This design was run with modified .lib files in place of the original ASAP7 PDK's. Gate delays, capacitances and power were changed (see the excerpt below), so these are not the results of the original ASAP7. The PDK's .lef, .gds and wire RC files are unchanged.

--- config.mk ---
export PLATFORM = asap7
export DESIGN_NAME = fmul_pipe_flat
export DESIGN_NICKNAME = d
export VERILOG_FILES = /design/src/rtl/fmul_pkg.sv /design/src/rtl/fmul_pipe_if.sv /design/src/rtl/fmul_norm_round.sv /design/src/rtl/fmul_pipe.sv /design/src/flat_wrapper.sv
export SDC_FILE = /design/constraint.sdc
export NUM_CORES = 1
export LEC_CHECK = 0
export BC_NLDM_LIB_FILES = /design/modified/asap7sc7p5t_AO_RVT_FF_nldm_211120.lib /design/modified/asap7sc7p5t_INVBUF_RVT_FF_nldm_220122.lib /design/modified/asap7sc7p5t_OA_RVT_FF_nldm_211120.lib /design/modified/asap7sc7p5t_SIMPLE_RVT_FF_nldm_211120.lib /design/modified/asap7sc7p5t_SEQ_RVT_FF_nldm_220123.lib
export CAP_MARGIN = 30
export CORE_MARGIN = 0.75
export CORE_UTILIZATION = 55
export CORNER = BC
export DETAILED_ROUTE_END_ITERATION = 6
export DONT_BUFFER_PORTS = 1
export GPL_ROUTABILITY_DRIVEN = 0
export PLACE_DENSITY = 0.77
export SYNTH_ARGS = -nofsm -noshare
export SYNTH_HDL_FRONTEND = slang
export SYNTH_SLANG_ARGS = --single-unit
--- constraint.sdc ---
# times in ps, capacitances in fF
create_clock -name clk -period 730 [get_ports clk]
set_input_delay 146 -clock clk [delete_from_list [all_inputs] [get_ports clk]]
set_output_delay 146 -clock clk [all_outputs]
set_load 2 [all_outputs]
--- src/rtl/fmul_pkg.sv ---
//------------------------------------------------------------------------------
// Module   : fmul_pkg
// Purpose  : Shared types, build widths and helpers for the fmul pipeline.
// Revision : 1.0 - initial release
//------------------------------------------------------------------------------
`default_nettype none

package fmul_pkg;

    typedef enum logic {
        RND_TRUNC = 1'b0,
        RND_RNE   = 1'b1
    } rnd_mode_t;

    // Build widths; the stage payload structs below are sized from these.
    localparam int EXP_W_CFG = 4;
    localparam int MAN_W_CFG = 3;

    function automatic int bias_of(input int exp_w);
        return (1 << (exp_w - 1)) - 1;
    endfunction

    function automatic int exp_max_of(input int exp_w);
        return (1 << exp_w) - 1;
    endfunction

    typedef struct packed {
        logic                 sign;
        logic                 zero;
        rnd_mode_t            rnd;
        logic [EXP_W_CFG-1:0] exp_a;
        logic [EXP_W_CFG-1:0] exp_b;
        logic [MAN_W_CFG:0]   sig_a;
        logic [MAN_W_CFG:0]   sig_b;
    } s1_payload_t;

    typedef struct packed {
        logic                          sign;
        logic                          zero;
        rnd_mode_t                     rnd;
        logic signed [EXP_W_CFG+1:0]   exp_sum;
        logic [2*(MAN_W_CFG+1)-1:0]    prod;
    } s2_payload_t;

endpackage

`default_nettype wire

--- src/rtl/fmul_pipe_if.sv ---
//------------------------------------------------------------------------------
// Module   : fmul_pipe_if
// Purpose  : Operand-in / result-out stream handshake bundle for fmul_pipe.
// Revision : 1.0 - initial release
//------------------------------------------------------------------------------
`default_nettype none

interface fmul_pipe_if
    import fmul_pkg::*;
#(
    parameter int EXP_W = EXP_W_CFG,
    parameter int MAN_W = MAN_W_CFG
);
    localparam int W = 1 + EXP_W + MAN_W;

    logic         in_valid;
    logic         in_ready;
    logic [W-1:0] in_a;
    logic [W-1:0] in_b;
    logic         in_rnd;
    logic         out_valid;
    logic         out_ready;
    logic [W-1:0] out_res;
    logic         out_ovf;
    logic         out_unf;

    // master: operand source plus result consumer
    modport master (
        output in_valid, in_a, in_b, in_rnd, out_ready,
        input  in_ready, out_valid, out_res, out_ovf, out_unf
    );

    modport slave (
        input  in_valid, in_a, in_b, in_rnd, out_ready,
        output in_ready, out_valid, out_res, out_ovf, out_unf
    );

endinterface

`default_nettype wire

--- src/rtl/fmul_norm_round.sv ---
//------------------------------------------------------------------------------
// Module   : fmul_norm_round
// Purpose  : Combinational normalise, round, range-check and pack of a raw product.
// Revision : 1.0 - initial release
//------------------------------------------------------------------------------
`default_nettype none

module fmul_norm_round
    import fmul_pkg::*;
#(
    parameter int EXP_W = EXP_W_CFG,
    parameter int MAN_W = MAN_W_CFG
) (
    input  wire logic                       i_sign,
    input  wire logic                       i_zero,
    input  wire rnd_mode_t                  i_rnd,
    input  wire logic signed [EXP_W+1:0]    i_exp_sum,
    input  wire logic [2*(MAN_W+1)-1:0]     i_prod,
    output logic [EXP_W+MAN_W:0]            o_res,
    output logic                            o_ovf,
    output logic                            o_unf
);
    localparam int PW = 2 * (MAN_W + 1);
    localparam int EW = EXP_W + 2;
    localparam logic signed [EW-1:0] C_EXP_MAX = EW'(exp_max_of(EXP_W));
    localparam logic signed [EW-1:0] C_EXP_MIN = EW'(1);
    localparam logic [MAN_W:0]       C_HALF    = {1'b1, {MAN_W{1'b0}}};

    logic                 w_norm;
    logic [MAN_W-1:0]     w_man;
    logic [MAN_W:0]       w_rem;
    logic                 w_round_up;
    logic [MAN_W:0]       w_man_inc;
    logic signed [EW-1:0] w_exp_fin;

    // Product lies in [1,4); the MSB says whether it reached [2,4).
    assign w_norm = i_prod[PW-1];
    assign w_man  = w_norm ? i_prod[PW-2 -: MAN_W] : i_prod[PW-3 -: MAN_W];
    assign w_rem  = w_norm ? i_prod[MAN_W:0] : {i_prod[MAN_W-1:0], 1'b0};

    assign w_round_up = (i_rnd == RND_RNE) &&
                        ((w_rem > C_HALF) || ((w_rem == C_HALF) && w_man[0]));
    assign w_man_inc  = {1'b0, w_man} + (MAN_W+1)'(w_round_up);
    // A carry out leaves the low mantissa bits at zero, matching 1.0 x 2^(e+1).
    assign w_exp_fin  = i_exp_sum + EW'(w_norm) + EW'(w_man_inc[MAN_W]);

    always_comb begin
        o_res = {i_sign, w_exp_fin[EXP_W-1:0], w_man_inc[MAN_W-1:0]};
        o_ovf = 1'b0;
        o_unf = 1'b0;
        if (i_zero) begin
            o_res = {i_sign, {(EXP_W+MAN_W){1'b0}}};
        end else if (w_exp_fin > C_EXP_MAX) begin
            o_res = {i_sign, {(EXP_W+MAN_W){1'b1}}};
            o_ovf = 1'b1;
        end else if (w_exp_fin < C_EXP_MIN) begin
            o_res = {i_sign, {(EXP_W+MAN_W){1'b0}}};
            o_unf = 1'b1;
        end
    end

endmodule

`default_nettype wire

--- src/rtl/fmul_pipe.sv ---
//------------------------------------------------------------------------------
// Module   : fmul_pipe
// Purpose  : 3-stage floating-point multiplier with valid/ready stream handshake.
// Revision : 1.0 - initial release
//------------------------------------------------------------------------------
`default_nettype none

module fmul_pipe
    import fmul_pkg::*;
#(
    parameter int EXP_W = EXP_W_CFG,
    parameter int MAN_W = MAN_W_CFG
) (
    input  wire logic  clk,
    input  wire logic  rst_n,
    fmul_pipe_if.slave bus
);
    localparam int W  = 1 + EXP_W + MAN_W;
    localparam int EW = EXP_W + 2;
    localparam int PW = 2 * (MAN_W + 1);
    localparam logic [EW-1:0] C_BIAS = EW'(bias_of(EXP_W));

    logic         w_en;
    s1_payload_t  w_s1_next;
    s1_payload_t  r_s1;
    logic         r_s1_valid;
    s2_payload_t  w_s2_next;
    s2_payload_t  r_s2;
    logic         r_s2_valid;
    logic         r_out_valid;
    logic [W-1:0] r_out_res;
    logic         r_out_ovf;
    logic         r_out_unf;
    logic [W-1:0] w_res;
    logic         w_ovf;
    logic         w_unf;

    // One global enable: the whole pipe advances only when the output slot frees.
    assign w_en         = !r_out_valid || bus.out_ready;
    assign bus.in_ready = w_en;

    always_comb begin
        w_s1_next.sign  = bus.in_a[W-1] ^ bus.in_b[W-1];
        w_s1_next.zero  = (bus.in_a[W-2 -: EXP_W] == '0) || (bus.in_b[W-2 -: EXP_W] == '0);
        w_s1_next.rnd   = rnd_mode_t'(bus.in_rnd);
        w_s1_next.exp_a = bus.in_a[W-2 -: EXP_W];
        w_s1_next.exp_b = bus.in_b[W-2 -: EXP_W];
        w_s1_next.sig_a = {1'b1, bus.in_a[MAN_W-1:0]};
        w_s1_next.sig_b = {1'b1, bus.in_b[MAN_W-1:0]};
    end

    always_comb begin
        w_s2_next.sign    = r_s1.sign;
        w_s2_next.zero    = r_s1.zero;
        w_s2_next.rnd     = r_s1.rnd;
        w_s2_next.exp_sum = EW'(r_s1.exp_a) + EW'(r_s1.exp_b) - C_BIAS;
        w_s2_next.prod    = PW'(r_s1.sig_a) * PW'(r_s1.sig_b);
    end

    fmul_norm_round #(
        .EXP_W (EXP_W),
        .MAN_W (MAN_W)
    ) u_norm_round (
        .i_sign    (r_s2.sign),
        .i_zero    (r_s2.zero),
        .i_rnd     (r_s2.rnd),
        .i_exp_sum (r_s2.exp_sum),
        .i_prod    (r_s2.prod),
        .o_res     (w_res),
        .o_ovf     (w_ovf),
        .o_unf     (w_unf)
    );

    always_ff @(posedge clk or negedge rst_n) begin
        if (!rst_n) begin
            r_s1_valid  <= 1'b0;
            r_s1        <= '0;
            r_s2_valid  <= 1'b0;
            r_s2        <= '0;
            r_out_valid <= 1'b0;
            r_out_res   <= '0;
            r_out_ovf   <= 1'b0;
            r_out_unf   <= 1'b0;
        end else if (w_en) begin
            r_s1_valid  <= bus.in_valid;
            r_s1        <= w_s1_next;
            r_s2_valid  <= r_s1_valid;
            r_s2        <= w_s2_next;
            r_out_valid <= r_s2_valid;
            r_out_res   <= w_res;
            r_out_ovf   <= w_ovf;
            r_out_unf   <= w_unf;
        end
    end

    assign bus.out_valid = r_out_valid;
    assign bus.out_res   = r_out_res;
    assign bus.out_ovf   = r_out_ovf;
    assign bus.out_unf   = r_out_unf;

endmodule

`default_nettype wire

--- src/flat_wrapper.sv ---
// flat-port wrapper written by rule: the top's interface ports become plain ports
module fmul_pipe_flat import fmul_pkg::*;
#(
    parameter int EXP_W = EXP_W_CFG,
    parameter int MAN_W = MAN_W_CFG
)
  (clk, rst_n, bus_in_valid, bus_in_a, bus_in_b, bus_in_rnd, bus_out_ready, bus_in_ready, bus_out_valid, bus_out_res, bus_out_ovf, bus_out_unf);
  fmul_pipe_if #(.EXP_W(EXP_W), .MAN_W(MAN_W)) bus_i ();
  input  wire logic clk;
  input  wire logic rst_n;
  input wire logic [$bits(bus_i.in_valid)-1:0] bus_in_valid;
  input wire logic [$bits(bus_i.in_a)-1:0] bus_in_a;
  input wire logic [$bits(bus_i.in_b)-1:0] bus_in_b;
  input wire logic [$bits(bus_i.in_rnd)-1:0] bus_in_rnd;
  input wire logic [$bits(bus_i.out_ready)-1:0] bus_out_ready;
  output wire logic [$bits(bus_i.in_ready)-1:0] bus_in_ready;
  output wire logic [$bits(bus_i.out_valid)-1:0] bus_out_valid;
  output wire logic [$bits(bus_i.out_res)-1:0] bus_out_res;
  output wire logic [$bits(bus_i.out_ovf)-1:0] bus_out_ovf;
  output wire logic [$bits(bus_i.out_unf)-1:0] bus_out_unf;
  assign bus_i.in_valid = bus_in_valid;
  assign bus_i.in_a = bus_in_a;
  assign bus_i.in_b = bus_in_b;
  assign bus_i.in_rnd = bus_in_rnd;
  assign bus_i.out_ready = bus_out_ready;
  assign bus_in_ready = bus_i.in_ready;
  assign bus_out_valid = bus_i.out_valid;
  assign bus_out_res = bus_i.out_res;
  assign bus_out_ovf = bus_i.out_ovf;
  assign bus_out_unf = bus_i.out_unf;
  fmul_pipe #(.EXP_W(EXP_W), .MAN_W(MAN_W)) u_core (.clk(clk), .rst_n(rst_n), .bus(bus_i));
endmodule
--- asap7_excerpts/config.mk ---
# From asap7/config.mk (excerpt)
# The design's config.mk overrides what is set with ?=.
export DONT_USE_CELLS          = *x1p*_ASAP7* *xp*_ASAP7*
export DONT_USE_CELLS          += SDF* ICG*
export IO_PLACER_H             ?= M4
export IO_PLACER_V             ?= M5
export PLACE_DENSITY ?= 0.60
export MIN_ROUTING_LAYER       ?= M2
export MIN_CLK_ROUTING_LAYER   ?= M4
export MAX_ROUTING_LAYER       ?= M7
--- asap7_excerpts/tech.lef ---
# From asap7/lef/asap7_tech_1x_201209.lef (excerpt)
LAYER M2
  TYPE ROUTING ;
  DIRECTION HORIZONTAL ;
  WIDTH 0.018 ;
  PITCH 0.045 0.036 ;
END M2
LAYER M3
  TYPE ROUTING ;
  DIRECTION VERTICAL ;
  PITCH 0.036 ;
  WIDTH 0.018 ;
END M3
LAYER M4
  TYPE ROUTING ;
  DIRECTION HORIZONTAL ;
  PITCH 0.048 ;
  WIDTH 0.024 ;
END M4
LAYER M5
  TYPE ROUTING ;
  DIRECTION VERTICAL ;
  PITCH 0.048 ;
  WIDTH 0.024 ;
END M5
LAYER M6
  TYPE ROUTING ;
  DIRECTION HORIZONTAL ;
  PITCH 0.064 ;
  WIDTH 0.032 ;
END M6
LAYER M7
  TYPE ROUTING ;
  DIRECTION VERTICAL ;
  PITCH 0.064 ;
  WIDTH 0.032 ;
  TYPE ROUTING ;
  DIRECTION VERTICAL ;
END M7
# From asap7/lef/asap7sc7p5t_28_R_1x_220121a.lef (excerpt)
SITE asap7sc7p5t
  CLASS CORE ;
  SIZE 0.054 BY 0.270 ;
END asap7sc7p5t
--- asap7_excerpts/setRC.tcl ---
# From asap7/setRC.tcl (excerpt)
# kohm/um and fF/um, for estimates until the routed wires are extracted.
set_layer_rc -layer M2 -resistance 4.62311E-02 -capacitance 1.84542E-01
set_layer_rc -layer M3 -resistance 3.63251E-02 -capacitance 1.53955E-01
set_layer_rc -layer M4 -resistance 2.03083E-02 -capacitance 1.89434E-01
set_layer_rc -layer M5 -resistance 1.93005E-02 -capacitance 1.71593E-01
set_layer_rc -layer M6 -resistance 1.18619E-02 -capacitance 1.76146E-01
set_layer_rc -layer M7 -resistance 1.25311E-02 -capacitance 1.47030E-01
set_wire_rc -signal -resistance 3.23151E-02 -capacitance 1.73323E-01
set_wire_rc -clock -resistance 5.13971E-02 -capacitance 1.44549E-01
--- asap7_excerpts/modified/cells.lib ---
/* modified .lib (not the original values) */
/* Excerpt of the modified library that the flow read. Cells: for some kinds of gate, the type with
   the most total area after synthesis (run 1). It also covers part of the worst setup path after
   layout (run 1). Some of that path's arcs have their delay table, with only the index points near
   the path's slews and loads. Where several tables fit an arc's edges, the slowest sets its delay;
   tables that set no delay on this path are left out. Further tables are examples, with their first
   few index points only. All files have the units and conditions of the first. Other cells,
   attributes and tables are omitted. */
/* /design/modified/asap7sc7p5t_AO_RVT_FF_nldm_211120.lib (modified) */
library (asap7sc7p5t_AO_RVT_FF_nldm_211120) {
  delay_model : table_lookup;
  capacitive_load_unit (1,ff);
  leakage_power_unit : "1pW";
  time_unit : "1ps";
  voltage_unit : "1V";
  input_threshold_pct_fall : 50;
  input_threshold_pct_rise : 50;
  nom_voltage : 0.77;
  output_threshold_pct_fall : 50;
  output_threshold_pct_rise : 50;
  slew_lower_threshold_pct_fall : 10;
  slew_lower_threshold_pct_rise : 10;
  slew_upper_threshold_pct_fall : 90;
  slew_upper_threshold_pct_rise : 90;
  lu_table_template (delay_template_7x7_x1) {
    variable_1 : input_net_transition;
    variable_2 : total_output_net_capacitance;
  }
  power_lut_template (power_template_7x7_x1) {
    variable_1 : input_transition_time;
    variable_2 : total_output_net_capacitance;
  }
  cell (AO21x1_ASAP7_75t_R) {
    area : 0.08748;
    leakage_power () {
      value : 114.001;
    }
    pin (Y) {
      direction : output;
      function : "(A1 * A2) + (B)";
      internal_power () {
        related_pin : "B";
        when : "(!A1 * !A2)";
        rise_power (power_template_7x7_x1) {
          index_1 ("5, 10, 20");
          index_2 ("0.72, 1.44");
          values ( \
            "0.240407, 0.251716", \
            "0.228863, 0.23817", \
            "0.222104, 0.23054" \
          );
        }
      }
    }
    pin (A1) {
      direction : input;
      capacitance : 0.79981;
    }
    pin (A2) {
      direction : input;
      capacitance : 0.818083;
    }
    pin (B) {
      direction : input;
      capacitance : 0.818457;
    }
  }
  cell (AO221x1_ASAP7_75t_R) {
    area : 0.1458;
    pin (Y) {
      direction : output;
      function : "(A1 * A2) + (B1 * B2) + (C)";
      timing () {
        related_pin : "B1";
        timing_sense : positive_unate;
        timing_type : combinational;
        when : "(A1 * !A2 * B2 * !C)";
        cell_rise (delay_template_7x7_x1) {
          index_1 ("20, 40");
          index_2 ("0.72, 1.44");
          values ( \
            "35.2342, 39.5581", \
            "41.9775, 46.3848" \
          );
        }
      }
    }
    pin (A1) {
      direction : input;
      capacitance : 0.676473;
    }
    pin (A2) {
      direction : input;
      capacitance : 0.632373;
    }
    pin (B1) {
      direction : input;
      capacitance : 0.735861;
    }
    pin (B2) {
      direction : input;
      capacitance : 0.693486;
    }
    pin (C) {
      direction : input;
      capacitance : 0.689391;
    }
  }
}
/* /design/modified/asap7sc7p5t_INVBUF_RVT_FF_nldm_220122.lib (modified) */
library (asap7sc7p5t_INVBUF_RVT_FF_nldm_211120) {
  lu_table_template (delay_template_7x7_x1) {
    variable_1 : input_net_transition;
    variable_2 : total_output_net_capacitance;
  }
  cell (BUFx2_ASAP7_75t_R) {
    area : 0.0729;
    leakage_power () {
      value : 149.603;
    }
    pin (Y) {
      direction : output;
      function : "A";
      timing () {
        related_pin : "A";
        timing_sense : positive_unate;
        timing_type : combinational;
        cell_rise (delay_template_7x7_x1) {
          index_1 ("5, 10");
          index_2 ("1.44, 2.88");
          values ( \
            "20.0195, 23.6274", \
            "22.425, 26.0238" \
          );
        }
      }
    }
    pin (A) {
      direction : input;
      capacitance : 0.536649;
    }
  }
  cell (INVx1_ASAP7_75t_R) {
    area : 0.04374;
    leakage_power () {
      value : 52.8382;
    }
    pin (Y) {
      direction : output;
      function : "!A";
    }
    pin (A) {
      direction : input;
      capacitance : 0.683716;
    }
  }
  cell (INVx2_ASAP7_75t_R) {
    area : 0.05832;
    pin (Y) {
      direction : output;
      function : "!A";
      timing () {
        related_pin : "A";
        timing_sense : negative_unate;
        timing_type : combinational;
        cell_fall (delay_template_7x7_x1) {
          index_1 ("40, 80");
          index_2 ("2.88, 5.76, 11.52, 23.04");
          values ( \
            "15.0271, 21.8679, 32.1116, 48.6153", \
            "18.9795, 28.0715, 42.0738, 62.8726" \
          );
        }
      }
    }
    pin (A) {
      direction : input;
      capacitance : 1.32045;
    }
  }
}
/* /design/modified/asap7sc7p5t_OA_RVT_FF_nldm_211120.lib (modified) */
library (asap7sc7p5t_OA_RVT_FF_nldm_211120) {
  lu_table_template (delay_template_7x7_x1) {
    variable_1 : input_net_transition;
    variable_2 : total_output_net_capacitance;
  }
  cell (OA21x2_ASAP7_75t_R) {
    area : 0.10206;
    pin (Y) {
      direction : output;
      function : "(A1 * B) + (A2 * B)";
      timing () {
        related_pin : "B";
        timing_sense : positive_unate;
        timing_type : combinational;
        when : "(A1 * !A2)";
        cell_rise (delay_template_7x7_x1) {
          index_1 ("20, 40");
          index_2 ("1.44, 2.88");
          values ( \
            "25.179, 28.5648", \
            "28.8783, 32.3524" \
          );
        }
      }
    }
    pin (A1) {
      direction : input;
      capacitance : 0.531787;
    }
    pin (A2) {
      direction : input;
      capacitance : 0.557701;
    }
    pin (B) {
      direction : input;
      capacitance : 0.547236;
    }
  }
  cell (OAI21x1_ASAP7_75t_R) {
    area : 0.11664;
    leakage_power () {
      value : 145.604;
    }
    pin (Y) {
      direction : output;
      function : "(!A1 * !A2) + (!B)";
    }
    pin (A1) {
      direction : input;
      capacitance : 1.06572;
    }
    pin (A2) {
      direction : input;
      capacitance : 0.927871;
    }
    pin (B) {
      direction : input;
      capacitance : 1.18585;
    }
  }
}
/* /design/modified/asap7sc7p5t_SIMPLE_RVT_FF_nldm_211120.lib (modified) */
library (asap7sc7p5t_SIMPLE_RVT_FF_nldm_250407) {
  lu_table_template (delay_template_7x7) {
    variable_1 : input_net_transition;
    variable_2 : total_output_net_capacitance;
  }
  power_lut_template (power_template_7x7) {
    variable_1 : input_transition_time;
    variable_2 : total_output_net_capacitance;
  }
  cell (AND2x2_ASAP7_75t_R) {
    area : 0.08748;
    cell_leakage_power : 129.773;
    leakage_power () {
      value : 129.773;
    }
    pin (Y) {
      direction : output;
      function : "(A * B)";
    }
    pin (A) {
      direction : input;
      capacitance : 0.559872;
    }
    pin (B) {
      direction : input;
      capacitance : 0.571241;
    }
  }
  cell (AND3x2_ASAP7_75t_R) {
    area : 0.10206;
    pin (Y) {
      direction : output;
      function : "(A * B * C)";
      timing () {
        related_pin : "C";
        timing_sense : positive_unate;
        timing_type : combinational;
        cell_rise (delay_template_7x7) {
          index_1 ("10, 20");
          index_2 ("2.88, 5.76");
          values ( \
            "24.2391, 29.0521", \
            "25.5054, 30.3102" \
          );
        }
      }
    }
    pin (A) {
      direction : input;
      capacitance : 0.647585;
    }
    pin (B) {
      direction : input;
      capacitance : 0.606212;
    }
    pin (C) {
      direction : input;
      capacitance : 0.639063;
    }
  }
  cell (FAx1_ASAP7_75t_R) {
    area : 0.20412;
    cell_leakage_power : 280.68;
    leakage_power () {
      value : 280.68;
    }
    pin (CON) {
      direction : output;
      function : "(!A * !B) + (!A * !CI) + (!B * !CI)";
      timing () {
        related_pin : "CI";
        timing_sense : negative_unate;
        timing_type : combinational;
        when : "(A * !B)";
        cell_fall (delay_template_7x7) {
          index_1 ("20, 40, 80");
          index_2 ("2.88, 5.76");
          values ( \
            "23.7647, 35.2308", \
            "29.5543, 41.2058", \
            "37.7328, 52.2881" \
          );
        }
      }
    }
    pin (SN) {
      direction : output;
      function : "(A * B * !CI) + (A * !B * CI) + (!A * B * CI) + (!A * !B * !CI)";
    }
    pin (A) {
      direction : input;
      capacitance : 2.41107;
    }
    pin (B) {
      direction : input;
      capacitance : 2.64554;
    }
    pin (CI) {
      direction : input;
      capacitance : 1.94852;
    }
  }
  cell (NAND2x1_ASAP7_75t_R) {
    area : 0.08748;
    cell_leakage_power : 108.804;
    leakage_power () {
      value : 108.804;
    }
    pin (Y) {
      direction : output;
      function : "(!A) + (!B)";
      timing () {
        related_pin : "A";
        timing_sense : negative_unate;
        timing_type : combinational;
        cell_rise (delay_template_7x7) {
          index_1 ("5, 10");
          index_2 ("0.72, 1.44, 2.88");
          values ( \
            "13.7262, 17.2702, 24.1593", \
            "16.6273, 20.1925, 27.1284" \
          );
        }
      }
    }
    pin (A) {
      direction : input;
      capacitance : 1.02503;
    }
    pin (B) {
      direction : input;
      capacitance : 1.02652;
    }
  }
  cell (NOR2x1_ASAP7_75t_R) {
    area : 0.08748;
    cell_leakage_power : 117.435;
    leakage_power () {
      value : 117.435;
    }
    pin (Y) {
      direction : output;
      function : "(!A * !B)";
      timing () {
        related_pin : "B";
        timing_sense : negative_unate;
        timing_type : combinational;
        cell_rise (delay_template_7x7) {
          index_1 ("10, 20, 40, 80");
          index_2 ("0.72, 1.44, 2.88");
          values ( \
            "9.62948, 12.3534, 17.3519", \
            "11.9456, 15.5923, 21.4426", \
            "15.0485, 19.7886, 27.4276", \
            "19.1154, 25.3214, 35.406" \
          );
        }
      }
      internal_power () {
        related_pin : "B";
        rise_power (power_template_7x7) {
          index_1 ("5, 10");
          index_2 ("0.72, 1.44");
          values ( \
            "0.874165, 0.894367", \
            "0.851704, 0.868458" \
          );
        }
      }
    }
    pin (A) {
      direction : input;
      capacitance : 1.13302;
    }
    pin (B) {
      direction : input;
      capacitance : 1.14836;
    }
  }
  cell (OR2x2_ASAP7_75t_R) {
    area : 0.08748;
    cell_leakage_power : 275.541;
    leakage_power () {
      value : 275.541;
    }
    pin (Y) {
      direction : output;
      function : "(A) + (B)";
    }
    pin (A) {
      direction : input;
      capacitance : 0.568378;
    }
    pin (B) {
      direction : input;
      capacitance : 0.566322;
    }
  }
  cell (OR5x2_ASAP7_75t_R) {
    area : 0.13122;
    pin (Y) {
      direction : output;
      function : "(A) + (B) + (C) + (D) + (E)";
      timing () {
        related_pin : "E";
        timing_sense : positive_unate;
        timing_type : combinational;
        cell_fall (delay_template_7x7) {
          index_1 ("40, 80");
          index_2 ("2.88, 5.76, 11.52");
          values ( \
            "67.3444, 75.5342, 88.7568", \
            "72.3626, 80.68, 94.0301" \
          );
        }
      }
    }
    pin (A) {
      direction : input;
      capacitance : 0.56159;
    }
    pin (B) {
      direction : input;
      capacitance : 0.517318;
    }
    pin (C) {
      direction : input;
      capacitance : 0.515348;
    }
    pin (D) {
      direction : input;
      capacitance : 0.515226;
    }
    pin (E) {
      direction : input;
      capacitance : 0.556779;
    }
  }
  cell (TIEHIx1_ASAP7_75t_R) {
    area : 0.04374;
    cell_leakage_power : 1.33186;
    leakage_power () {
      value : 1.33186;
    }
    pin (H) {
      direction : output;
      function : "1";
    }
  }
  cell (XNOR2x1_ASAP7_75t_R) {
    area : 0.17496;
    pin (Y) {
      direction : output;
      function : "(A * B) + (!A * !B)";
      timing () {
        related_pin : "B";
        timing_sense : non_unate;
        timing_type : combinational;
        cell_rise (delay_template_7x7) {
          index_1 ("20, 40, 80");
          index_2 ("0.72, 1.44, 2.88");
          values ( \
            "16.7723, 20.3742, 26.8512", \
            "21.0354, 25.3499, 32.8987", \
            "27.3035, 32.665, 41.9045" \
          );
        }
      }
    }
    pin (A) {
      direction : input;
      capacitance : 2.08471;
    }
    pin (B) {
      direction : input;
      capacitance : 2.10706;
    }
  }
  cell (XNOR2x2_ASAP7_75t_R) {
    area : 0.16038;
    cell_leakage_power : 219.198;
    leakage_power () {
      value : 219.198;
    }
    pin (Y) {
      direction : output;
      function : "(A * B) + (!A * !B)";
    }
    pin (A) {
      direction : input;
      capacitance : 1.34198;
    }
    pin (B) {
      direction : input;
      capacitance : 1.25778;
    }
  }
}
/* /design/modified/asap7sc7p5t_SEQ_RVT_FF_nldm_220123.lib (modified) */
library (asap7sc7p5t_SEQ_RVT_FF_nldm_220123) {
  lu_table_template (delay_template_7x7) {
    variable_1 : input_net_transition;
    variable_2 : total_output_net_capacitance;
  }
  power_lut_template (passive_power_template_7x1) {
    variable_1 : input_transition_time;
  }
  cell (DFFASRHQNx1_ASAP7_75t_R) {
    area : 0.37908;
    leakage_power () {
      value : 408.036;
    }
    pin (QN) {
      direction : output;
      function : "IQN";
      timing () {
        related_pin : "CLK";
        timing_sense : non_unate;
        timing_type : rising_edge;
        cell_rise (delay_template_7x7) {
          index_1 ("40, 80");
          index_2 ("2.88, 5.76");
          values ( \
            "65.908, 77.6187", \
            "72.1352, 83.8388" \
          );
        }
      }
    }
    pin (CLK) {
      direction : input;
      capacitance : 0.432711;
      internal_power () {
        when : "(!D * !RESETN * !SETN * !QN)";
        rise_power (passive_power_template_7x1) {
          index_1 ("5, 10");
          values ( \
            "0.38133, 0.375812" \
          );
        }
      }
    }
    pin (D) {
      direction : input;
      capacitance : 0.536149;
    }
    pin (RESETN) {
      direction : input;
      capacitance : 0.690502;
    }
    pin (SETN) {
      direction : input;
      capacitance : 1.00144;
    }
    ff (IQN,IQNN) {
      clear : "!SETN";
      clocked_on : "CLK";
      next_state : "!D";
      preset : "!RESETN";
    }
  }
}
The following results are with the modified .lib, not the original.
# Use of the excerpt's cells after synthesis (run 1)
[synth_cells_by_type]
columns = ["cell_type", "count", "total_area_um2"]
rows = [
  ["DFFASRHQNx1", 48, 18.196],
  ["NOR2x1", 34, 2.974],
  ["AO21x1", 32, 2.799],
  ["XNOR2x2", 14, 2.245],
  ["FAx1", 8, 1.633],
  ["AND2x2", 14, 1.225],
  ["INVx1", 24, 1.050],
  ["NAND2x1", 12, 1.050],
  ["AO221x1", 6, 0.875],
  ["BUFx2", 10, 0.729],
  ["OR2x2", 6, 0.525],
  ["OAI21x1", 4, 0.467],
  ["OA21x2", 4, 0.408],
  ["XNOR2x1", 1, 0.175],
  ["OR5x2", 1, 0.131],
  ["INVx2", 2, 0.117],
  ["AND3x2", 1, 0.102],
  ["TIEHIx1", 1, 0.044],
  ["other types (12)", 44, 5.030],
  ["total", 266, 39.774],
]

# Worst setup path after layout (run 1), arc by arc
# With extracted wires. A load is pins plus wire; the timer also models wire resistance, so a delay can differ from the table's value at that load.
[layout_path_start]
path_kind = "reg2reg"
launch_clk_at_ps = 61.8
[layout_arcs]
columns = ["cell_type", "arc", "edges", "input_wire_delay_ps", "in_slew_ps", "fanout", "load_cap_fF", "arc_delay_ps"]
rows = [
  ["DFFASRHQNx1", "CLK -> QN", "rise -> rise", 0.0, 41.0, 5, 4.09, 70.9],
  ["INVx2", "A -> Y", "rise -> fall", 0.1, 42.7, 7, 8.09, 26.1],
  ["AO21x1", "A1 -> Y", "fall -> fall", 0.7, 36.3, 2, 1.99, 43.0],
  ["OR4x1", "D -> Y", "fall -> fall", 0.1, 23.5, 3, 3.44, 53.3],
  ["NOR2x1", "B -> Y", "fall -> rise", 0.2, 35.5, 1, 1.99, 21.5],
  ["FAx1", "CI -> CON", "rise -> fall", 0.1, 28.4, 5, 5.55, 36.6],
  ["OR5x2", "E -> Y", "fall -> fall", 0.4, 60.8, 4, 4.50, 74.5],
  ["XNOR2x1", "B -> Y", "fall -> rise", 0.2, 33.5, 1, 0.63, 19.1],
  ["OA21x2", "B -> Y", "rise -> rise", 0.0, 27.9, 2, 1.80, 27.5],
  ["AND3x2", "C -> Y", "rise -> rise", 0.1, 13.3, 6, 5.12, 28.2],
  ["AO221x1", "B1 -> Y", "rise -> rise", 0.4, 23.7, 1, 0.89, 37.5],
]
[layout_capture]
arrival_ps = 502.4
required_ps = 776.1
slack_ps = 273.7

The following results are with the modified .lib, not the original.
==> results.sh, run 1 <==
export IMPL_detailedPlacementHpwl_um=409.5
export IMPL_tightest_slew_ps=146.2
export IMPL_routed_via_count=2248
export IMPL_path_clk_slew_ps=41
export IMPL_netlist_area_um2=39.77
export IMPL_grt_use_total=0.07398
export IMPL_share_of_cells_above_drive_strength_1=0.2052
export IMPL_path_cells="INVx2, AO21x1, OR4x1, NOR2x1, FAx1, OR5x2, XNOR2x1, OA21x2, AND3x2, AO221x1"
export IMPL_gr_total_overflow=0
export IMPL_ys_dominant_reg_cell="DFFASRHQNx1_ASAP7_75t_R"
export IMPL_grt_pass1_wl_um=966
export IMPL_avgRoutedWirePerCell_um=1.488
export IMPL_core_area_um2=70.96
export IMPL_leakagePower_nw=37.21
export IMPL_regArea_um2=18.20
export IMPL_finClkSkew_ps=5.036
export IMPL_drcViolationCount=0
export IMPL_worst_vdd_ir_uv=2540
export IMPL_die_height_um=10.00
export IMPL_chipWidth_um=10.00
export IMPL_synth_async_sr_flop_share=1.000
export IMPL_dpl_worst_slack_ps=272.5
export IMPL_detailroute_wirelength_m3_um=263
export IMPL_number_of_instances_resized_during_post_cts_repair=0
export IMPL_final_min_clock_period_ps=456.3
export IMPL_route_antenna_remaining_nets=0
export IMPL_fmax_ghz=2.192
export IMPL_maxSlewHeadroom=0.5431
export IMPL_flow_area_growth_from_synthesis_pct=8.578
export IMPL_yosys_warnings=1
export IMPL_finalNetCount=335
export IMPL_dr_wl_m4_um=51
export IMPL_max_clock_path_buffers=2
export IMPL_detail_route_wirelength_um=549
export IMPL_vias_per_cell=6.092
export IMPL_final_setup_tns_ps=0
export IMPL_min_delay_worst_type="register to register"
export IMPL_cell_chosen_for_the_clock_root="BUFx2_ASAP7_75t_R"
export IMPL_clock_sink_count=48
export IMPL_synth_top_area_cell="DFFASRHQNx1_ASAP7_75t_R"
export IMPL_report_final_slew_viol_count=0
export IMPL_antenna_cells=0
export IMPL_dpl_cell_area_um2=42.50
export IMPL_later_pin_clock_latency_in_the_skew_report_ps=63
export IMPL_htree_num_levels=2
export IMPL_drt_iter0_drc=59
export IMPL_number_of_endpoints_with_negative_hold_slack_in_the_final_report=0
export IMPL_fillers=369
export IMPL_worst_endpoint_required_ps=776
export IMPL_multi_input_comb_area_um2=19.06
export IMPL_postCtsSetupRepairBufs=0
export IMPL_syn_avg_cell_area_um2=0.1495
export IMPL_final_min_period_over_clock_period=0.6251
export IMPL_cts_hold_buffers=0
export IMPL_dr_max_layer_used="M5"
export IMPL_initial_core_util=0.5605
export IMPL_powerDensity_nw_per_um2=12840
export IMPL_cts_tree="done"
export IMPL_placement_rows=31
export IMPL_portBuffers=0
export IMPL_cap_viol_max_count=0
export IMPL_synth_commonest_cells="DFFASRHQNx1_ASAP7_75t_R (48), NOR2x1_ASAP7_75t_R (34), AO21x1_ASAP7_75t_R (32)"
export IMPL_worstSetupPathType="register to register"
export IMPL_layout_cell_area_non_filler_um2=43.19
export IMPL_rsz0062_at_grt="no"
export IMPL_routedLengthm2_um=217
export IMPL_critical_path_slowest_cell="OR5x2_ASAP7_75t_R"
export IMPL_detailedRoute_firstPassIterationCount=4
export IMPL_endpoint_kind="register"
export IMPL_postSynthRegisterBits=48
export IMPL_whs_ps=46.06
export IMPL_setup_slack_ps=273.7
export IMPL_yosys_top_cells_area="DFFASRHQNx1_ASAP7_75t_R (46%), NOR2x1_ASAP7_75t_R (7.5%), AO21x1_ASAP7_75t_R (7.0%)"
export IMPL_worst_path_max_fanout=7
export IMPL_totalPowerFinal_w=0.0005545
export IMPL_grt_start_max_net_pins=49
export IMPL_ys_types=30
export IMPL_report_final_setup_viol=0
export IMPL_cp_start_kind="register"
export IMPL_yosys_cell_count_top_type="DFFASRHQNx1_ASAP7_75t_R"
export IMPL_area_enclosed_by_the_die_boundary_um2=100.1
export IMPL_synth_top_cell_area_share=0.4575
export IMPL_io_pins=33
export IMPL_critPathArrivalTime_ps=502
export IMPL_tritoncts_num_buffers=5
export IMPL_slowest_delay_ps=75
export IMPL_via_count_of_the_first_global_routing_pass=2173
export IMPL_synth_sequential_area_ratio=0.4575
export IMPL_synthCells=266
export IMPL_outcome="finished clean"
-- routing by layer --
layer,GRT usage,vias up
M6,0,0
M3,0.1394,111
M2,0.1786,1253
M1,-,869
M5,0.02103,0
M7,0,-
M4,0.02468,15
-- sequential cells by signal (all words and copies together), names as in the netlist --
register / flops
u_core.bus.out_res: 8
u_core.bus.out_valid: 1
u_core.r_s2_valid: 1
u_core.r_s1_valid: 1
u_core.bus.out_ovf: 1
u_core.bus.out_unf: 1
u_core.r_s1: 18
u_core.r_s2: 17
-- where the power goes --
group | switching [W] | total (W) | leakage, nW | internal (W)
Clock | 0.0000266 | 0.0000539 | 0.785 | 0.0000272
Combinational | 0.000112 | 0.000303 | 24.5 | 0.000192
Sequential | 0.0000382 | 0.000197 | 11.9 | 0.000159
-- critical path: cells and delay by family (launching register included) --
family,cells,cell delay [ps]
flip-flops,1,71
XOR/XNOR,1,19
AO/OA/AOI/OAI,3,108
AND/OR/NAND/NOR,4,178
buffers and inverters,1,26
adder cells (fa/ha/maj),1,37
-- stage by stage --
stage | util | instances
after floorplan | - | 313
after global placement | 0.5989 | 361
after detailed placement | 0.5989 | 361
after CTS | 0.6086 | 369
after global routing | 0.6086 | 369
final | 0.6086 | 369
-- final cells by class --
class,instances,share of cell area
Timing Repair Buffer,2,0.004051
Tap cell,62,0.04186
Clock buffer,8,0.01587
Sequential cell,48,0.4213
Inverter,26,0.02701
Multi-Input combinational cell,175,0.4413
Tie cell,48,0.04862
-- layout by cell type (no fill, tap or decap), types with 4 or more instances in the layout --
master                    n
OR2x2_ASAP7_75t_R         6
XOR2x2_ASAP7_75t_R        7
AND2x2_ASAP7_75t_R       14
FAx1_ASAP7_75t_R          8
XNOR2x2_ASAP7_75t_R      14
OR4x1_ASAP7_75t_R         4
AOI21x1_ASAP7_75t_R       8
AO21x1_ASAP7_75t_R       32
DFFASRHQNx1_ASAP7_75t_R  48
NOR2x1_ASAP7_75t_R       34
AND3x1_ASAP7_75t_R        7
TIEHIx1_ASAP7_75t_R      48
OA21x2_ASAP7_75t_R        4
OR3x1_ASAP7_75t_R         5
BUFx2_ASAP7_75t_R         7
AO221x1_ASAP7_75t_R       6
OAI21x1_ASAP7_75t_R       4
NAND2x1_ASAP7_75t_R      12
INVx1_ASAP7_75t_R        24
-- path summary, 6_finish.rpt --
| kind | startpoint | slack [ps] | cells after the start | end |
|---|---|---|---|---|
| min | u_core.r_s2[0] | 46 | 1 | u_core.r_s2[0] |
| max in group asynchronous | rst_n | 659 | 0 | u_core.bus.out_unf |
| min reg2reg | u_core.r_s2[0] | 46 | 1 | u_core.r_s2[0] |
| min in group asynchronous | rst_n | 54 | 0 | u_core.r_s1[8] |
| max | u_core.r_s2[7] | 274 | 10 | u_core.bus.out_res[3] |
| max reg2reg | u_core.r_s2[7] | 274 | 10 | u_core.bus.out_res[3] |
-- cells by family after synthesis --
| group | synth area share |
|---|---|
| and+or+nand+nor | 0.1917 |
| other | 0.001100 |
| DFF | 0.4575 |
| buffers and inverters | 0.06232 |
| xor gates and xnor gates | 0.08908 |
| adders and majority gates | 0.05095 |
| AOI/OAI and AO/OA | 0.1474 |
(Power assumes the default switching activity.)
==> run 2: changes to the inputs <==
- PLACE_DENSITY: 0.77 -> 0.8
- clock period: 730 -> 400 ps (I/O delays scaled with it)
The following results are with the modified .lib, not the original.
==> run 2 against run 1 <==
Clock power increased by 95%. Maximum frequency increased by 16%. Hold slack got worse by 31 ps. Sequential share of layout area decreased by 1.2 points. Register-to-register slack got worse by 270 ps. Sequential power increased by 81%.
==> results.sh, run 2 (synthesized netlist as in run 1, its figures left out) <==
export IMPL_outcome="finished clean"
export IMPL_rsz0062_at_grt="yes"
export IMPL_fin_util=0.6258
export IMPL_fillers=375
export IMPL_hold_path_depth=1
export IMPL_crit_reg_reg_startpoint="u_core.r_s2[7]"
export IMPL_drt_iter0_drc=76
export IMPL_finClkSkew_ps=4.873
export IMPL_cell_chosen_for_the_clock_root="BUFx2_ASAP7_75t_R"
export IMPL_later_pin_clock_latency_in_the_skew_report_ps=63
export IMPL_most_common_layout_cells="DFFASRHQNx1_ASAP7_75t_R (48), TIEHIx1_ASAP7_75t_R (48), NOR2x1_ASAP7_75t_R (34)"
export IMPL_power_switching_w=0.0003293
export IMPL_tritoncts_num_buffers=5
export IMPL_placedCellCount=369
export IMPL_share_of_cells_above_drive_strength_1=0.2327
export IMPL_worst_hold_path_endpoint="u_core.r_s1[13]"
export IMPL_detail_route_wirelength_um=547
export IMPL_critical_path_slowest_cell="DFFASRHQNx1_ASAP7_75t_R"
export IMPL_endpoint_kind="register"
export IMPL_critPathArrivalTime_ps=441
export IMPL_report_final_setup_viol=0
export IMPL_tightest_slew_ps=204.8
export IMPL_area_enclosed_by_the_die_boundary_um2=100.1
export IMPL_worst_path_max_fanout=6
export IMPL_vias_per_cell=6.061
export IMPL_worst_r2r_endpoint="u_core.bus.out_res[5]"
export IMPL_chipWidth_um=10.00
export IMPL_htree_num_levels=2
export IMPL_final_min_period_over_clock_period=0.9855
export IMPL_final_setup_tns_ps=0
export IMPL_cp_start_kind="register"
export IMPL_routed_via_count=2303
export IMPL_multi_input_comb_area_um2=19.16
export IMPL_grt_use_total=0.07339
export IMPL_min_delay_start="bus_in_a[4]"
export IMPL_antenna_cells=0
export IMPL_portBuffers=0
export IMPL_via_count_of_the_first_global_routing_pass=2173
export IMPL_filler_free_cell_count_of_the_finished_design=380
export IMPL_regArea_um2=18.20
export IMPL_sequentialPowerShare=0.339
export IMPL_die_height_um=10.00
export IMPL_clock_power_share=0.100
export IMPL_largest_reg_flops=18
export IMPL_worstSetupPathType="register to register"
export IMPL_route_antenna_remaining_nets=0
export IMPL_drcViolationCount=0
export IMPL_cts_tree="done"
export IMPL_detailedPlacementHpwl_um=416.6
export IMPL_powerDensity_nw_per_um2=23660
export IMPL_timing_reg2reg_worst_path_depth=10
export IMPL_leakagePower_nw=39.34
export IMPL_initial_core_util=0.5605
export IMPL_finalNetCount=347
export IMPL_gr_total_overflow=0
export IMPL_worst_vdd_ir_uv=5240
export IMPL_number_of_endpoints_with_negative_hold_slack_in_the_final_report=0
export IMPL_core_area_um2=70.96
export IMPL_r2r_slack_ps=6
export IMPL_io_pins=33
export IMPL_grt_start_max_net_pins=49
export IMPL_placement_rows=31
export IMPL_detailedRoute_firstPassIterationCount=4
export IMPL_path_cells="AND2x2, AO21x1, OR4x1, NOR2x1, FAx1, OR5x2, XNOR2x1, OA21x2, AND3x4, AO221x1"
export IMPL_flow_area_growth_from_synthesis_pct=11.66
export IMPL_slowest_delay_ps=71
export IMPL_layout_cell_area_non_filler_um2=44.41
export IMPL_path_clk_slew_ps=41
export IMPL_final_min_clock_period_ps=394.2
export IMPL_registers_top_by_ff_count="u_core.r_s1"
export IMPL_max_clock_path_buffers=2
export IMPL_clock_sink_count=48
export IMPL_maxSlewHeadroom=0.3601
export IMPL_min_delay_worst_type="input port to register"
export IMPL_worst_endpoint_required_ps=446
export IMPL_avgRoutedWirePerCell_um=1.439
export IMPL_grt_pass1_wl_um=944
export IMPL_power_internal_w=0.0007215
export IMPL_cap_viol_max_count=0
export IMPL_power_switching_fraction=0.3134
export IMPL_dpl_cell_area_um2=43.36
export IMPL_combPwrFrac=0.561
export IMPL_fmax_ghz=2.537
export IMPL_report_final_slew_viol_count=0
[run 2: cell types whose count changed in the layout (fill, tap and decap cells not counted)]
cell                delta
AND3x4_ASAP7_75t_R     +1
BUFx3_ASAP7_75t_R     +10
AND3x2_ASAP7_75t_R     -1
BUFx8_ASAP7_75t_R      +1
BUFx2_ASAP7_75t_R      -1
BUFx6f_ASAP7_75t_R     +1
[run 2: timing repair]
item / in CTS / in global routing
setup buffers: 1 / 2
endpoints found under the setup margin: 5 / 6
hold buffers: 1 / 0
resized for setup: 0 / 0
endpoints found under the hold margin: 48 / 0
pin swaps: 1 / 4
[run 2: through the flow]
stage / worst slack (ps) / total power [W] / hold WS [ps]
floorplan: -11.36 / 0.0009105 / 44.17
global placement: 9.936 / 0.0009338 / 47.10
detailed placement: 4.486 / 0.0009389 / 47.11
CTS: 4.063 / 0.001046 / 14.02
global route: -0.9895 / 0.001083 / 9.844
finish: 5.799 / 0.001051 / 15.39
[run 2: how the worst max path moves through the flow]
| stage | slack (ps) | cells after the start | from | to |
|---|---|---|---|---|
| 2_1_floorplan | -11 | 11 | u_core.r_s2[7] | u_core.bus.out_res[0] |
| 3_3_place_gp | 10 | 10 | u_core.r_s2[7] | u_core.bus.out_res[1] |
| 3_5_place_dp | 4 | 10 | u_core.r_s2[7] | u_core.bus.out_res[5] |
| 4_1_cts | 4 | 11 | u_core.r_s2[7] | u_core.bus.out_res[5] |
| 5_1_grt | -1 | 10 | u_core.r_s2[7] | u_core.bus.out_res[3] |
| 6_report | 6 | 10 | u_core.r_s2[7] | u_core.bus.out_res[5] |
[run 2: layout make-up]
| type | instances | area share |
|---|---|---|
| clock buffers | 7 | 0.01609 |
| inverters | 26 | 0.02626 |
| multi-input cells | 175 | 0.4314 |
| flip-flops and latches | 48 | 0.4097 |
| well taps | 62 | 0.04071 |
| tie cells | 48 | 0.04728 |
| repair buffers | 14 | 0.02856 |
[run 2: power groups by stage]
stage	sequential [W]	clock, W	combinational (W)
after floorplan	0.000348	0	0.000563
after global placement	0.000361	0	0.000572
after detailed placement	0.000362	0	0.000577
after CTS	0.000356	0.000106	0.000583
after global routing	0.000361	0.000111	0.000612
final	0.000356	0.000105	0.000590
[run 2: critical path: cells and delay by family, from the launching register on]
kind | cells | cell delay (ps)
flops | 1 | 71
xor+xnor | 1 | 19
fa+ha+maj | 1 | 18
simple gates | 5 | 178
compound gates | 3 | 90
[run 2: per-layer routing]
metal	wire length, um	vias up	track usage
M7	0	-	0
M3	270	92	0.1460
M4	42	16	0.02468
M2	219	1301	0.1670
M5	15	0	0.02189
M6	0	0	0
M1	-	894	-
==> run 3: changes to the inputs <==
- SYNTH_HIERARCHICAL: unset -> 1
- SYNTH_MINIMUM_KEEP_SIZE: unset -> 0
The following results are with the modified .lib, not the original.
==> run 3 against run 2 <==
Flip-flop and latch count unchanged. Total power increased by 11%. Critical path depth unchanged. Combinational power increased by 29%. Maximum frequency decreased by 0.78%. Setup slack got worse by 3.1 ps. Synthesized cell count increased by 25%. Die area increased by 12%. Register-to-register slack got worse by 3 ps. Hold slack got worse by 2.0 ps. Count of clock-buffer cells in the layout decreased by 1. Sequential share of layout area decreased by 5.2 points.
==> results.sh, run 3 <==
export IMPL_worst_path_max_fanout=5
export IMPL_grt_pass1_wl_um=1163
export IMPL_io_pins=33
export IMPL_layout_cell_area_non_filler_um2=50.86
export IMPL_leakagePower_nw=46.42
export IMPL_dpl_worst_slack_ps=4.710
export IMPL_synth_sequential_area_ratio=0.3991
export IMPL_die_height_um=10.60
export IMPL_avgRoutedWirePerCell_um=1.472
export IMPL_detailedRoute_firstPassIterationCount=2
export IMPL_report_final_setup_viol=0
export IMPL_routed_via_count=2860
export IMPL_worst_hold_path_endpoint="u_core/r_s1[14]"
export IMPL_synth_async_sr_flop_share=1.000
export IMPL_most_common_layout_cells="DFFASRHQNx1_ASAP7_75t_R (48), TIEHIx1_ASAP7_75t_R (48), INVx1_ASAP7_75t_R (44)"
export IMPL_registers_top_by_ff_count="u_core/r_s1"
export IMPL_synth_commonest_cells="DFFASRHQNx1_ASAP7_75t_R (48), INVx1_ASAP7_75t_R (46), AO21x1_ASAP7_75t_R (38)"
export IMPL_clock_sink_count=48
export IMPL_antenna_cells=0
export IMPL_yosys_top_cells_area="DFFASRHQNx1_ASAP7_75t_R (40%), AO21x1_ASAP7_75t_R (7.3%), AND2x2_ASAP7_75t_R (5.4%)"
export IMPL_worst_r2r_endpoint="u_core/bus.out_res[2]"
export IMPL_maxSlewHeadroom=0.3736
export IMPL_tritoncts_num_buffers=5
export IMPL_fmax_ghz=2.517
export IMPL_path_clk_slew_ps=45
export IMPL_tightest_slew_ps=200.5
export IMPL_route_antenna_remaining_nets=0
export IMPL_final_min_period_over_clock_period=0.9933
export IMPL_worst_vdd_ir_uv=5684
export IMPL_postSynthRegisterBits=48
export IMPL_synth_top_cell_area_share=0.3991
export IMPL_endpoint_kind="register"
export IMPL_cts_tree="done"
export IMPL_area_enclosed_by_the_die_boundary_um2=112.4
export IMPL_worstSetupPathType="register to register"
export IMPL_report_final_slew_viol_count=0
export IMPL_totalPowerFinal_w=0.001163
export IMPL_critPathArrivalTime_ps=458
export IMPL_core_area_um2=80.83
export IMPL_timing_reg2reg_worst_path_depth=10
export IMPL_share_of_cells_above_drive_strength_1=0.3030
export IMPL_drcViolationCount=0
export IMPL_grt_start_max_net_pins=49
export IMPL_fillers=421
export IMPL_htree_num_levels=2
export IMPL_synth_top_area_cell="DFFASRHQNx1_ASAP7_75t_R"
export IMPL_worst_endpoint_required_ps=461
export IMPL_grt_use_total=0.07859
export IMPL_final_setup_tns_ps=0
export IMPL_r2r_slack_ps=3
export IMPL_min_delay_start="bus_in_a[5]"
export IMPL_ys_dominant_reg_cell="DFFASRHQNx1_ASAP7_75t_R"
export IMPL_setup_slack_ps=2.699
export IMPL_initial_core_util=0.5640
export IMPL_fin_util=0.6291
export IMPL_min_delay_worst_type="input port to register"
export IMPL_crit_reg_reg_startpoint="u_core/r_s2[7]"
export IMPL_detail_route_wirelength_um=680
export IMPL_finClkSkew_ps=5.708
export IMPL_via_count_of_the_first_global_routing_pass=2720
export IMPL_cell_chosen_for_the_clock_root="BUFx2_ASAP7_75t_R"
export IMPL_later_pin_clock_latency_in_the_skew_report_ps=65
export IMPL_final_min_clock_period_ps=397.3
export IMPL_max_clock_path_buffers=2
export IMPL_netlist_area_um2=45.59
export IMPL_gr_total_overflow=0
export IMPL_rsz0062_at_grt="yes"
export IMPL_placement_rows=33
export IMPL_finalNetCount=423
export IMPL_largest_reg_flops=18
export IMPL_cp_start_kind="register"
export IMPL_syn_avg_cell_area_um2=0.1369
export IMPL_number_of_endpoints_with_negative_hold_slack_in_the_final_report=0
export IMPL_cap_viol_max_count=0
export IMPL_vias_per_cell=6.190
export IMPL_flow_area_growth_from_synthesis_pct=11.54
export IMPL_ys_types=39
export IMPL_outcome="finished clean"
export IMPL_detailedPlacementHpwl_um=504.7
export IMPL_drt_iter0_drc=45
export IMPL_yosys_cell_count_top_type="DFFASRHQNx1_ASAP7_75t_R"
export IMPL_yosys_warnings=34
export IMPL_portBuffers=0
export IMPL_hold_path_depth=1
export IMPL_chipWidth_um=10.60
export IMPL_powerDensity_nw_per_um2=22860
export IMPL_dpl_cell_area_um2=49.40
export IMPL_synthCells=333
## run 3: cell types whose count changed in the layout (fill, tap and decap cells not counted), moves of 6 or more
cell                 change
NOR2x1_ASAP7_75t_R       -8
OA211x2_ASAP7_75t_R      +7
OA21x2_ASAP7_75t_R       +9
AO21x1_ASAP7_75t_R       +6
AND2x2_ASAP7_75t_R      +14
INVx1_ASAP7_75t_R       +20
BUFx3_ASAP7_75t_R       +12
## run 3: cell families (layout without fill, tap and decap cells)
family | after synthesis | count (layout) | synth area share
other | 1 | 48 | 0.0009594
xor gates and xnor gates | 18 | 18 | 0.06364
DFF | 48 | 48 | 0.3991
and+or+nand+nor | 108 | 108 | 0.2197
adders and majority gates | 8 | 8 | 0.03422
AOI/OAI and AO/OA | 82 | 82 | 0.1912
buffers and inverters | 68 | 84 | 0.09114
## run 3: timing repair
item                                   CTS  global route
setup buffers                            2             6
gates cloned                             0             0
gates resized for setup                  0             2
setup endpoints to repair                3             9
hold buffers                             1             0
pin swaps                                5            12
endpoints found under the hold margin   48             0
## run 3: final cells by class
| type | count | area [um^2] | share of cell area |
|---|---|---|---|
| Sequential cell | 48 | 18.20 | 0.3578 |
| Clock inverter | 2 | 0.1312 | 0.002580 |
| Tap cell | 66 | 1.925 | 0.03784 |
| Timing Repair Buffer | 29 | 2.756 | 0.05419 |
| Multi-Input combinational cell | 216 | 23.20 | 0.4561 |
| Tie cell | 48 | 2.100 | 0.04128 |
| Inverter | 47 | 2.114 | 0.04157 |
| Clock buffer | 6 | 0.4374 | 0.008601 |
## run 3: power by group
part           total [W]  switching, W  internal [W]
combinational   0.000760      0.000294      0.000465
sequential      0.000320     0.0000333      0.000286
clock          0.0000832     0.0000515     0.0000317
total            0.00116      0.000379      0.000784
## run 3: routing by layer
metal	global-route usage	up-vias	wire, um
M1	-	1136	-
M2	0.1720	1600	259
M3	0.1679	106	361
M4	0.02361	18	43
M5	0.01928	0	17
M6	0	0	0
M7	0	-	0
## run 3: how the worst max path moves through the flow
stage               slack, ps           start                     to
global placement           10  u_core/r_s1[5]         u_core/r_s2[4]
CTS                       0.7  u_core/r_s2[7]  u_core/bus.out_res[2]
detailed placement          5  u_core/r_s2[7]  u_core/bus.out_res[2]
global route              -11  u_core/r_s2[7]  u_core/bus.out_res[2]
finish                      3  u_core/r_s2[7]  u_core/bus.out_res[2]
floorplan                  -7  u_core/r_s1[1]         u_core/r_s2[6]
## run 3: worst max-delay path, stage by stage (launching register included)
cell and delay (ps):
DFFASRHQNx1_ASAP7_75t_R 63, INVx2_ASAP7_75t_R 19, AND4x1_ASAP7_75t_R 26, AO31x2_ASAP7_75t_R 40, NAND3x2_ASAP7_75t_R 21, FAx1_ASAP7_75t_R 55, OR4x1_ASAP7_75t_R 43, OA221x2_ASAP7_75t_R 33
OA21x2_ASAP7_75t_R 27, AO32x1_ASAP7_75t_R 38, AO21x1_ASAP7_75t_R 30
## run 3: per-stage QoR
| stage | cells | hold slack (ps) |
|---|---|---|
| floorplan | 380 | 45.07 |
| global placement | 445 | 46.53 |
| detailed placement | 445 | 46.77 |
| CTS | 456 | 12.46 |
| global route | 462 | 8.446 |
| finish | 462 | 13.37 |
